**src/rtl/gray_pkg.sv**
```systemverilog
// Shared Gray-code helpers for the pointer counter and its checkers.
// The helpers work on a wide word; callers zero-extend their operands and truncate the results.
package gray_pkg;

   localparam int MAX_W = 32;

   typedef logic [MAX_W-1:0] word_t;

   function automatic word_t bin2gray(input word_t b);
      return b ^ (b >> 1);
   endfunction

   // Mirrors gray_to_bin: each binary bit is the XOR of all Gray bits at or above it.
   function automatic word_t gray2bin(input word_t g);
      word_t b;
      b[MAX_W-1] = g[MAX_W-1];
      for (int i = MAX_W - 2; i >= 0; i--) begin
         b[i] = b[i+1] ^ g[i];
      end
      return b;
   endfunction

   function automatic word_t term_up(input int w);
      return (word_t'(1) << w) - word_t'(1);
   endfunction

   function automatic word_t term_dn();
      return '0;
   endfunction

endpackage

```
**src/rtl/bin_to_gray_counter_if.sv**
```systemverilog
// Command and status bundle for the Gray pointer counter.
// inc and ld are single-cycle commands sampled on every rising edge with no backpressure; outputs update one edge later.
interface bin_to_gray_counter_if #(
   parameter int WIDTH = 3
);
   logic             inc;
   logic             dn;
   logic             ld;
   logic [WIDTH-1:0] ld_val;
   logic [WIDTH-1:0] bin;
   logic [WIDTH-1:0] gr;
   logic             wrap;
   logic             at_end;

   modport master (
      output inc, dn, ld, ld_val,
      input  bin, gr, wrap, at_end
   );

   modport slave (
      input  inc, dn, ld, ld_val,
      output bin, gr, wrap, at_end
   );
endinterface

```
**src/rtl/bin_step_nxt.sv**
```systemverilog
// Next-state binary for the pointer counter: load/step/hold mux plus terminal-count handling.
// Also reports whether the current count sits at the terminal value for the selected direction.
module bin_step_nxt
   import gray_pkg::*;
#(
   parameter int WIDTH = 3,
   parameter bit SAT   = 1'b0
) (
   input  logic             inc,
   input  logic             dn,
   input  logic             ld,
   input  logic [WIDTH-1:0] ld_val,
   input  logic [WIDTH-1:0] bin,
   output logic [WIDTH-1:0] bin_nxt,
   output logic             wrap_nxt,
   output logic             at_end
);

   localparam logic [WIDTH-1:0] TERM_UP = WIDTH'(term_up(WIDTH));
   localparam logic [WIDTH-1:0] TERM_DN = WIDTH'(term_dn());

   always_comb begin
      bin_nxt  = bin;
      wrap_nxt = 1'b0;
      at_end   = dn ? (bin == TERM_DN) : (bin == TERM_UP);
      if (ld) begin
         bin_nxt = ld_val;
      end else if (inc) begin
         // Saturating build parks on the terminal value instead of rolling over.
         if (!(at_end && SAT)) begin
            bin_nxt  = dn ? (bin - 1'b1) : (bin + 1'b1);
            wrap_nxt = at_end;
         end
      end
   end

endmodule

```
**src/rtl/bin_to_gray_counter.sv**
```systemverilog
// Up/down binary counter with a registered Gray-coded copy, for clock-domain-crossing pointers.
// gr is encoded from the next-state binary and registered alongside bin, so it never glitches.
module bin_to_gray_counter
   import gray_pkg::*;
#(
   parameter int WIDTH = 3,
   parameter bit SAT   = 1'b0
) (
   input  logic                  clk,
   input  logic                  rst,
   bin_to_gray_counter_if.slave  bus
);

   logic [WIDTH-1:0] bin_q;
   logic [WIDTH-1:0] gr_q;
   logic             wrap_q;
   logic [WIDTH-1:0] bin_nxt;
   logic [WIDTH-1:0] gr_nxt;
   logic             wrap_nxt;
   logic             at_end;

   bin_step_nxt #(
      .WIDTH (WIDTH),
      .SAT   (SAT)
   ) u_step (
      .inc      (bus.inc),
      .dn       (bus.dn),
      .ld       (bus.ld),
      .ld_val   (bus.ld_val),
      .bin      (bin_q),
      .bin_nxt  (bin_nxt),
      .wrap_nxt (wrap_nxt),
      .at_end   (at_end)
   );

   always_comb begin
      gr_nxt = WIDTH'(bin2gray(word_t'(bin_nxt)));
   end

   always_ff @(posedge clk) begin
      if (rst) begin
         bin_q  <= '0;
         gr_q   <= '0;
         wrap_q <= 1'b0;
      end else begin
         bin_q  <= bin_nxt;
         gr_q   <= gr_nxt;
         wrap_q <= wrap_nxt;
      end
   end

   assign bus.bin    = bin_q;
   assign bus.gr     = gr_q;
   assign bus.wrap   = wrap_q;
   assign bus.at_end = at_end;

endmodule
```
**src/flat_wrapper.sv**
```systemverilog
// flat-port wrapper written by rule: the top's interface ports become plain ports
module bin_to_gray_counter_flat import gray_pkg::*;
#(
   parameter int WIDTH = 3,
   parameter bit SAT   = 1'b0
)
  (clk, rst, bus_inc, bus_dn, bus_ld, bus_ld_val, bus_bin, bus_gr, bus_wrap, bus_at_end);
  bin_to_gray_counter_if #(.WIDTH(WIDTH)) bus_i ();
  input  logic clk;
  input  logic rst;
  input wire logic [$bits(bus_i.inc)-1:0] bus_inc;
  input wire logic [$bits(bus_i.dn)-1:0] bus_dn;
  input wire logic [$bits(bus_i.ld)-1:0] bus_ld;
  input wire logic [$bits(bus_i.ld_val)-1:0] bus_ld_val;
  output wire logic [$bits(bus_i.bin)-1:0] bus_bin;
  output wire logic [$bits(bus_i.gr)-1:0] bus_gr;
  output wire logic [$bits(bus_i.wrap)-1:0] bus_wrap;
  output wire logic [$bits(bus_i.at_end)-1:0] bus_at_end;
  assign bus_i.inc = bus_inc;
  assign bus_i.dn = bus_dn;
  assign bus_i.ld = bus_ld;
  assign bus_i.ld_val = bus_ld_val;
  assign bus_bin = bus_i.bin;
  assign bus_gr = bus_i.gr;
  assign bus_wrap = bus_i.wrap;
  assign bus_at_end = bus_i.at_end;
  bin_to_gray_counter #(.WIDTH(WIDTH), .SAT(SAT)) u_core (.clk(clk), .rst(rst), .bus(bus_i));
endmodule
```
**config.mk**
```make
export PLATFORM = asap7
export DESIGN_NAME = bin_to_gray_counter_flat
export DESIGN_NICKNAME = d
export VERILOG_FILES = /design/src/rtl/gray_pkg.sv /design/src/rtl/bin_to_gray_counter_if.sv /design/src/rtl/bin_step_nxt.sv /design/src/rtl/bin_to_gray_counter.sv /design/src/flat_wrapper.sv
export SDC_FILE = /design/constraint.sdc
export NUM_CORES = 1
export LEC_CHECK = 0
export ABC_CLOCK_PERIOD_IN_PS = 510
export BUFFER_PORTS_ARGS = -buffer_cell BUFx2_ASAP7_75t_R
export CAP_MARGIN = 5
export CORE_AREA = 1 1 5.1 5.3
export CORNER = WC
export DETAILED_ROUTE_END_ITERATION = 6
export DIE_AREA = 0 0 6.1 6.3
export PLACE_DENSITY = 0.6
export SYNTH_ARGS = -nofsm -noshare
export SYNTH_HDL_FRONTEND = slang
export SYNTH_SLANG_ARGS = --single-unit
export TNS_END_PERCENT = 50
```
**constraint.sdc**
```tcl
# times in ps, capacitances in fF
create_clock -name clk -period 510 [get_ports clk]
set_clock_uncertainty 5 [all_clocks]
set_input_delay 76.5 -clock clk [delete_from_list [all_inputs] [get_ports clk]]
set_output_delay 76.5 -clock clk [all_outputs]
set_load 2 [all_outputs]
```
==> results.toml, run 1 <==
[outcome]
outcome = "finished clean"

[critical_path]
cp_data_arrival_time_ps = 308
crit_type = "flip-flop to primary output"
crit_fanout = 7
max_stage_delay_ps = 119
crit_family = "flip-flops"
worst_setup_path_start_kind = "flip-flop"
cp.required_ps = 429
regToRegEndpoint = "u_core.bus.gr[1]"
r2r-start = "u_core.bus.bin[1]"
rrSetupSlack_ps = 152
path_buf_inv = 2
cp_slowest_cell = "DFFHQNx1"
end_kind = "primary output"
reg2reg_depth = 5
crit_chain = "AND4x1 -> INVx1 -> NAND2x1 -> BUFx2"

[synthesis]
synth_area_per_cell_um2 = 0.1266
synthCells = 47
ys_ff_latch = 6
ys_top_cells_by_area = "DFFHQNx1, NOR2x1, INVx1"
synth_common_cells = "INVx1, DFFHQNx1, NOR2x1"
synthesis.area_um2 = 5.949
yosysMostFrequentCell = "INVx1"
yosys.area.top_type = "DFFHQNx1"
ys_seq_area_share_pct = 29.41
synth_fp_nets = 55
yosysWarnings = 1
synth-main-ff-cell = "DFFHQNx1"
yosysTopAreaCellShare_pct = 29.41
yosysUniqueCellTypes = 21
synthArstFlopShare_pct = 0

[timing]
max_slew_margin_pct = 66.36
period_needed_ps = 389.4
rsz0062_at_grt = "no"
slew_viol_final = 0
finalSetupTns_ps = 0
hold_ws_ps = 56.49
finalSetupViolations = 0
hold_viol_final = 0
max_freq_mhz = 2568
fin_crit_sh_pct = 76.36
worst_pin_slew_ps = 107.6

[route]
wirelength_um = 90
via_count = 394
drtPass1Iterations = 2
viasPerCell = 4.378
routedWlPerCell_um = 1.000
drt_iter0_drc = 7
topRoutingLayerUsed = "M5"
m2_length_um = 32
drc = 0
m3_length_um = 36
wl_m4_um = 12
ant_nets = 0

[floorplanning]
boundaryPins = 16
num_rows = 15
die_h_um = 6.300
dieArea_um2 = 38.43
die_x_um = 6.100
start_util_pct = 36.27
core_area_um2 = 16.40

[clock_tree]
clk_latency_ps = 53
cts-hold-fix-buffers = 0
cts_tree = "done"
clock_sinks = 6
ctsResizeCount = 0
clk_pin_slew_ps = 20
clock_path_buffers = 2
clockRootBuffer = "BUFx2"
cts_setup_buffers = 0
cts_made_buffers = 3
htree_levels = 1

[layout]
antenna_cells = 0
syn_to_final_growth_pct = 27.93
nets = 70
drive_gt1_share_pct = 43.33
final_util_pct = 46.40
stdcell_count = 90

[job]
drv_cap = 0

[pwr]
peakVddDrop_mv = 0.9760
p_total_uw = 31.73
p_per_area_nw_per_um2 = 4169
p_leak_uw = 0.07605

[placement]
place.gp.congestion = 0.4591
placed_cells = 87
dpl.hpwl_um = 76
io_buffers = 15

[hold_path]
whs_path_depth = 2
min_to = "u_core.bus.wrap"
min-delay-start = "bus_inc"
hold_path.class = "input pin to flip-flop"

[grt]
grt_pass1_wl_um = 155
grt_max_degree = 9
first_global_vias = 421
gr-total-overflow = 0
track_usage_pct = 3.311
-- flip-flops by register name, indices dropped and copies added, names as in the netlist --
signal           flops
u_core.bus.gr        3
u_core.bus.wrap      1
u_core.bus.bin       2
-- layout by cell type, fill, tap and decap left out --
cell type / synthesis / routed
XNOR2x1: 2 / 2
DFFHQNx1: 6 / 6
OA21x2: 2 / 2
NAND2x1: 3 / 3
AND4x1: 1 / 1
BUFx2: 2 / 18
AND3x2: 1 / 1
NOR2x1: 6 / 6
XOR2x1: 1 / 1
NOR3x1: 2 / 2
OR4x1: 1 / 1
OA31x2: 1 / 1
OA211x2: 1 / 1
AO221x1: 1 / 1
XOR2x2: 1 / 1
OAI21x1: 1 / 1
AND3x1: 1 / 1
NOR2x2: 2 / 2
INVx1: 9 / 9
-- how the worst max path moves through the flow --
stage,from,endpoint,cells after the start
after floorplan,u_core.bus.bin[0],u_core.bus.gr[1],6
after detailed placement,u_core.bus.bin[0],u_core.bus.gr[1],5
after CTS,u_core.bus.bin[0],bus_at_end,4
final,u_core.bus.bin[0],bus_at_end,4
after global placement,u_core.bus.bin[0],u_core.bus.gr[1],5
after global routing,u_core.bus.bin[0],bus_at_end,4
-- report_power, final --
part	internal, uW	total, uW	switching (uW)
Sequential	12.3	13.4	1.01
Clock	4.64	8.54	3.90
Combinational	4.75	9.83	5.02
-- metrics by stage --
step                instance area, um^2  setup WS (ps)
global route                      7.611          108.2
CTS                               7.611          117.2
floorplan                         5.949          175.2
global placement                  7.392          147.6
finish                            7.611          120.6
detailed placement                7.392          144.8
-- layout make-up --
cell class,instances,area [um^2]
tap,30,0.8748
multi-input combinational,27,3.281
timing repair buffer,15,1.094
fill,102,8.792
inverter,9,0.3937
clock buffer,3,0.2187
sequential,6,1.750
-- per-layer routing --
metal  vias up  GRT usage (%)
M5           0          3.156
M1         166              -
M6           0              0
M7           -              0
M3          18          5.126
M2         199          6.064
M4          11          2.408
-- worst register-to-register path: cells and delay by family, from the launching register on --
family | cells | stage delay, ps
AND/OR/NAND/NOR | 2 | 62
flip-flops | 1 | 115
XOR/XNOR | 1 | 42
AO/OA/AOI/OAI | 2 | 115
-- cells by family (layout without fill, tap and decap cells) --
kind of cell | count (synthesis) | in the layout | synth area share [%]
xor+xnor | 4 | 4 | 11.52
simple gates | 17 | 17 | 30.15
buf+inv | 14 | 27 | 15.44
flops | 6 | 6 | 29.41
compound gates | 6 | 6 | 13.48
(Power assumes the default switching activity.)
==> run 2: changes to the inputs <==
ABC_CLOCK_PERIOD_IN_PS = 340   (was 510)
PLACE_DENSITY = 0.62   (was 0.6)
clock period = 340 ps   (was 510 ps; I/O delays follow)
==> results.toml, run 2 (synthesis gave the netlist of run 1 again) <==
[outcome]
outcome = "finished with violations"
violations = "setup timing"

[timing]
finalSetupTns_ps = -1.114
setup_ws_ps = -1.109
finalSetupViolations = 2
worst_pin_slew_ps = 65.55
max_freq_mhz = 2932
fin_crit_sh_pct = 100.3
period_needed_ps = 341.1
slew_viol_final = 0
rsz0062_at_grt = "yes"
hold_ws_ps = 31.21
hold_viol_final = 0
max_slew_margin_pct = 79.52

[clock_tree]
clock_path_buffers = 2
clockRootBuffer = "BUFx2"
htree_levels = 1
clock_sinks = 6
cts_made_buffers = 3
cts-hold-fix-buffers = 0
clk_pin_slew_ps = 20
clk_latency_ps = 53
cts_tree = "done"

[placement]
io_buffers = 15
dpl.hpwl_um = 85.10
post_dp_cell_area_um2 = 7.902
place.gp.congestion = 0.4801

[floorplanning]
start_util_pct = 36.27
core_area_um2 = 16.40
dieArea_um2 = 38.43
die_x_um = 6.100
num_rows = 15
die_h_um = 6.300
boundaryPins = 16

[grt]
track_usage_pct = 4.025
first_global_vias = 452
grt_use_m2_pct = 7.415
grt_max_degree = 8
grt_use_m3_pct = 6.591
grt_pass1_wl_um = 180
gr-total-overflow = 0
use_m4_pct = 3.096
grt-busiest-layer = "M2"

[critical_path]
crit_type = "flip-flop to flip-flop"
crit_fanout = 4
crit_chain = "BUFx3 -> AND3x2 -> OA211x2 -> AO221x1 -> XNOR2x1 -> NOR2x2"
rrSetupSlack_ps = -1
cp_data_arrival_time_ps = 370
max_stage_delay_ps = 83
end_kind = "flip-flop"
cp.required_ps = 369
worst_setup_path_start_kind = "flip-flop"
cp_slowest_cell = "DFFHQNx1"

[layout]
stdcell_area_um2 = 8.486
syn_to_final_growth_pct = 42.64
final_common_cell = "BUFx2"
drive_gt1_share_pct = 52.11
largest_reg_flops = 3
antenna_cells = 0
nFillCells = 101
nets = 81
final_cell_mix = "BUFx2, INVx1, NOR2x1, DFFHQNx1, BUFx3"

[hold_path]
hold_path.class = "input pin to flip-flop"

[pwr]
p_total_uw = 50.63
p_leak_uw = 0.09206
peakVddDrop_mv = 2.109
p_per_area_nw_per_um2 = 5967

[route]
routedWlPerCell_um = 1.069
drtPass1Iterations = 2
wirelength_um = 108
via_count = 460
drt_iter0_drc = 6
viasPerCell = 4.554
drc = 0
ant_nets = 0

[job]
drv_cap = 0
-- run 2: cell count changes in the layout (fill, tap and decap cells not counted), sizes merged --
cell	delta
BUF	+11
-- run 2: area by class of cell --
cell class / instances / area (um^2) / area share, %
multi-input combinational: 27 / 3.281 / 38.66
timing repair buffer: 26 / 1.968 / 23.20
sequential: 6 / 1.750 / 20.62
tap: 30 / 0.8748 / 10.31
inverter: 9 / 0.3937 / 4.639
clock buffer: 3 / 0.2187 / 2.577
-- run 2: layer usage --
layer | vias to the layer above | wire, um | part of all wire (%)
M1 | 189 | - | -
M2 | 233 | 38 | 35
M3 | 28 | 48 | 44
M4 | 10 | 13 | 12
M5 | 0 | 6 | 5.6
M6 | 0 | 0 | 0
M7 | - | 0 | 0
-- run 2: path summary, 6_finish.rpt --
path	to	startpoint	cells past startpoint
hold / removal	u_core.bus.wrap	bus_inc	2
setup reg to reg	u_core.bus.gr[1]	u_core.bus.bin[0]	6
setup / recovery	u_core.bus.gr[1]	u_core.bus.bin[0]	6
hold reg to reg	u_core.bus.wrap	u_core.bus.gr[2]	5
-- run 2: what timing repair did --
item | in CTS | in global routing
endpoints found under the setup margin | 1 | 4
gates resized for setup | 4 | 1
pin swaps | 2 | 2
setup buffers | 3 | 1
-- run 2: power breakdown --
group / switching (uW) / internal, uW
registers: 0.767 / 18.5
clock network: 5.98 / 6.96
logic: 9.03 / 9.31
-- run 2: through the flow --
| stage | instances | setup WS [ps] | utilization [%] |
|---|---|---|---|
| global route | 101 | -10.10 | 51.73 |
| floorplan | 47 | 5.225 | - |
| detailed placement | 94 | -2.343 | 48.18 |
| global placement | 94 | 3.897 | 48.18 |
| CTS | 100 | -2.958 | 51.20 |
| finish | 101 | -1.109 | 51.73 |
-- run 2: critical path: cells and delay by family (launching register included) --
kind                   cells  cell delay, ps
AO/OA/AOI/OAI              2             104
XOR/XNOR                   1              41
buffers and inverters      1              43
flip-flops                 1              83
AND/OR/NAND/NOR            2              47
==> run 3: changes to the inputs <==
CTS_BUF_LIST = BUFx8_ASAP7_75t_R   (was not set)
CTS_CLUSTER_SIZE = 10   (was not set)
==> results.toml, run 3 (synthesis gave the netlist of run 1 again) <==
[outcome]
outcome = "finished with violations"
violations = "setup timing"

[grt]
grt_max_degree = 8
first_global_vias = 448
grt_pass1_wl_um = 182
track_usage_pct = 4.044
gr-total-overflow = 0

[timing]
max_slew_margin_pct = 79.55
max_freq_mhz = 2908
rsz0062_at_grt = "yes"
finalSetupTns_ps = -3.971
period_needed_ps = 343.9
worst_pin_slew_ps = 65.45
setup_ws_ps = -3.908
slew_viol_final = 0
finalSetupViolations = 2
fin_crit_sh_pct = 101.1
hold_viol_final = 0

[route]
wirelength_um = 108
via_count = 456
drtPass1Iterations = 2
drt_iter0_drc = 4
viasPerCell = 4.515
ant_nets = 0
routedWlPerCell_um = 1.069
drc = 0

[placement]
dpl.hpwl_um = 85.10
io_buffers = 15
place.gp.congestion = 0.4801
pre_cts_slack_ps = -2.343

[layout]
antenna_cells = 0
largest_reg_flops = 3
final_cell_mix = "BUFx2, INVx1, NOR2x1, BUFx3, DFFHQNx1"
final_common_cell = "BUFx2"
syn_to_final_growth_pct = 48.03
nFillCells = 93
drive_gt1_share_pct = 52.11
nets = 81

[clock_tree]
clk_pin_slew_ps = 14
clockRootBuffer = "BUFx8"
cts_made_buffers = 3
clk_latency_ps = 58
htree_levels = 1
cts_tree = "done"
cts-hold-fix-buffers = 0
clock_path_buffers = 2
clock_sinks = 6

[floorplanning]
num_rows = 15
dieArea_um2 = 38.43
die_h_um = 6.300
die_x_um = 6.100
core_area_um2 = 16.40
start_util_pct = 36.27
boundaryPins = 16

[pwr]
p_per_area_nw_per_um2 = 7714
peakVddDrop_mv = 2.500
p_total_uw = 67.93
p_leak_uw = 0.09960

[critical_path]
crit_fanout = 2
end_kind = "primary output"
cp_data_arrival_time_ps = 288
crit_type = "flip-flop to primary output"
worst_setup_path_start_kind = "flip-flop"
cp.required_ps = 284
reg2reg_depth = 6

[hold_path]
whs_path_depth = 2
hold_path.class = "input pin to flip-flop"

[job]
drv_cap = 0
-- run 3: through the flow --
| stage | utilization (%) | cell area, um^2 | hold slack (ps) | instances |
|---|---|---|---|---|
| 6_report | 53.69 | 8.806 | 27.61 | 101 |
| 5_1_grt | 53.69 | 8.806 | 28.20 | 101 |
| 4_1_cts | 52.98 | 8.690 | 27.32 | 100 |
| 3_5_place_dp | 48.18 | 7.902 | 89.66 | 94 |
| 3_3_place_gp | 48.18 | 7.902 | 89.37 | 94 |
| 2_1_floorplan | - | 5.949 | 48.86 | 47 |
-- run 3: path summary, 6_finish.rpt --
| kind | from | endpoint | slack, ps |
|---|---|---|---|
| max | u_core.bus.bin[0] | bus_at_end | -4 |
| min | bus_inc | u_core.bus.wrap | 28 |
| max reg2reg | u_core.bus.bin[0] | u_core.bus.gr[1] | -0.06 |
| min reg2reg | u_core.bus.gr[2] | u_core.bus.wrap | 188 |
-- run 3: per-layer routing --
metal	vias to the layer above	global-route usage (%)	share of wire, %	routed length [um]
M1	189	-	-	-
M2	224	6.900	33	36
M3	32	7.079	44	48
M4	11	3.096	13	14
M5	0	3.156	7.4	8
M6	0	0	0	0
M7	-	0	0	0
-- run 3: report_power, final --
group          internal (uW)  switching [uW]
combinational           9.42            9.02
sequential              18.6           0.771
clock                   23.3            6.77
-- run 3: cell type report --
cell class	count	area, um^2	share of cell area (%)
Multi-Input combinational cell	27	3.281	37.25
Clock buffer	3	0.5249	5.960
Inverter	9	0.3937	4.470
Sequential cell	6	1.750	19.87
Tap cell	30	0.8748	9.934
Timing Repair Buffer	26	1.983	22.52
-- run 3: critical path: stages (launching register included) --
cell and delay, ps:
DFFHQNx1 81, BUFx3 37, OR4x1 57, NAND2x1 23, BUFx3 32
-- run 3: what timing repair did --
action / 4_1_cts / 5_1_grt
gates resized for setup: 3 / 3
gates cloned: 0 / 0
setup buffers: 3 / 1
setup endpoints to repair: 1 / 4
pin swaps: 2 / 1
hold endpoints to repair: 0 / 0
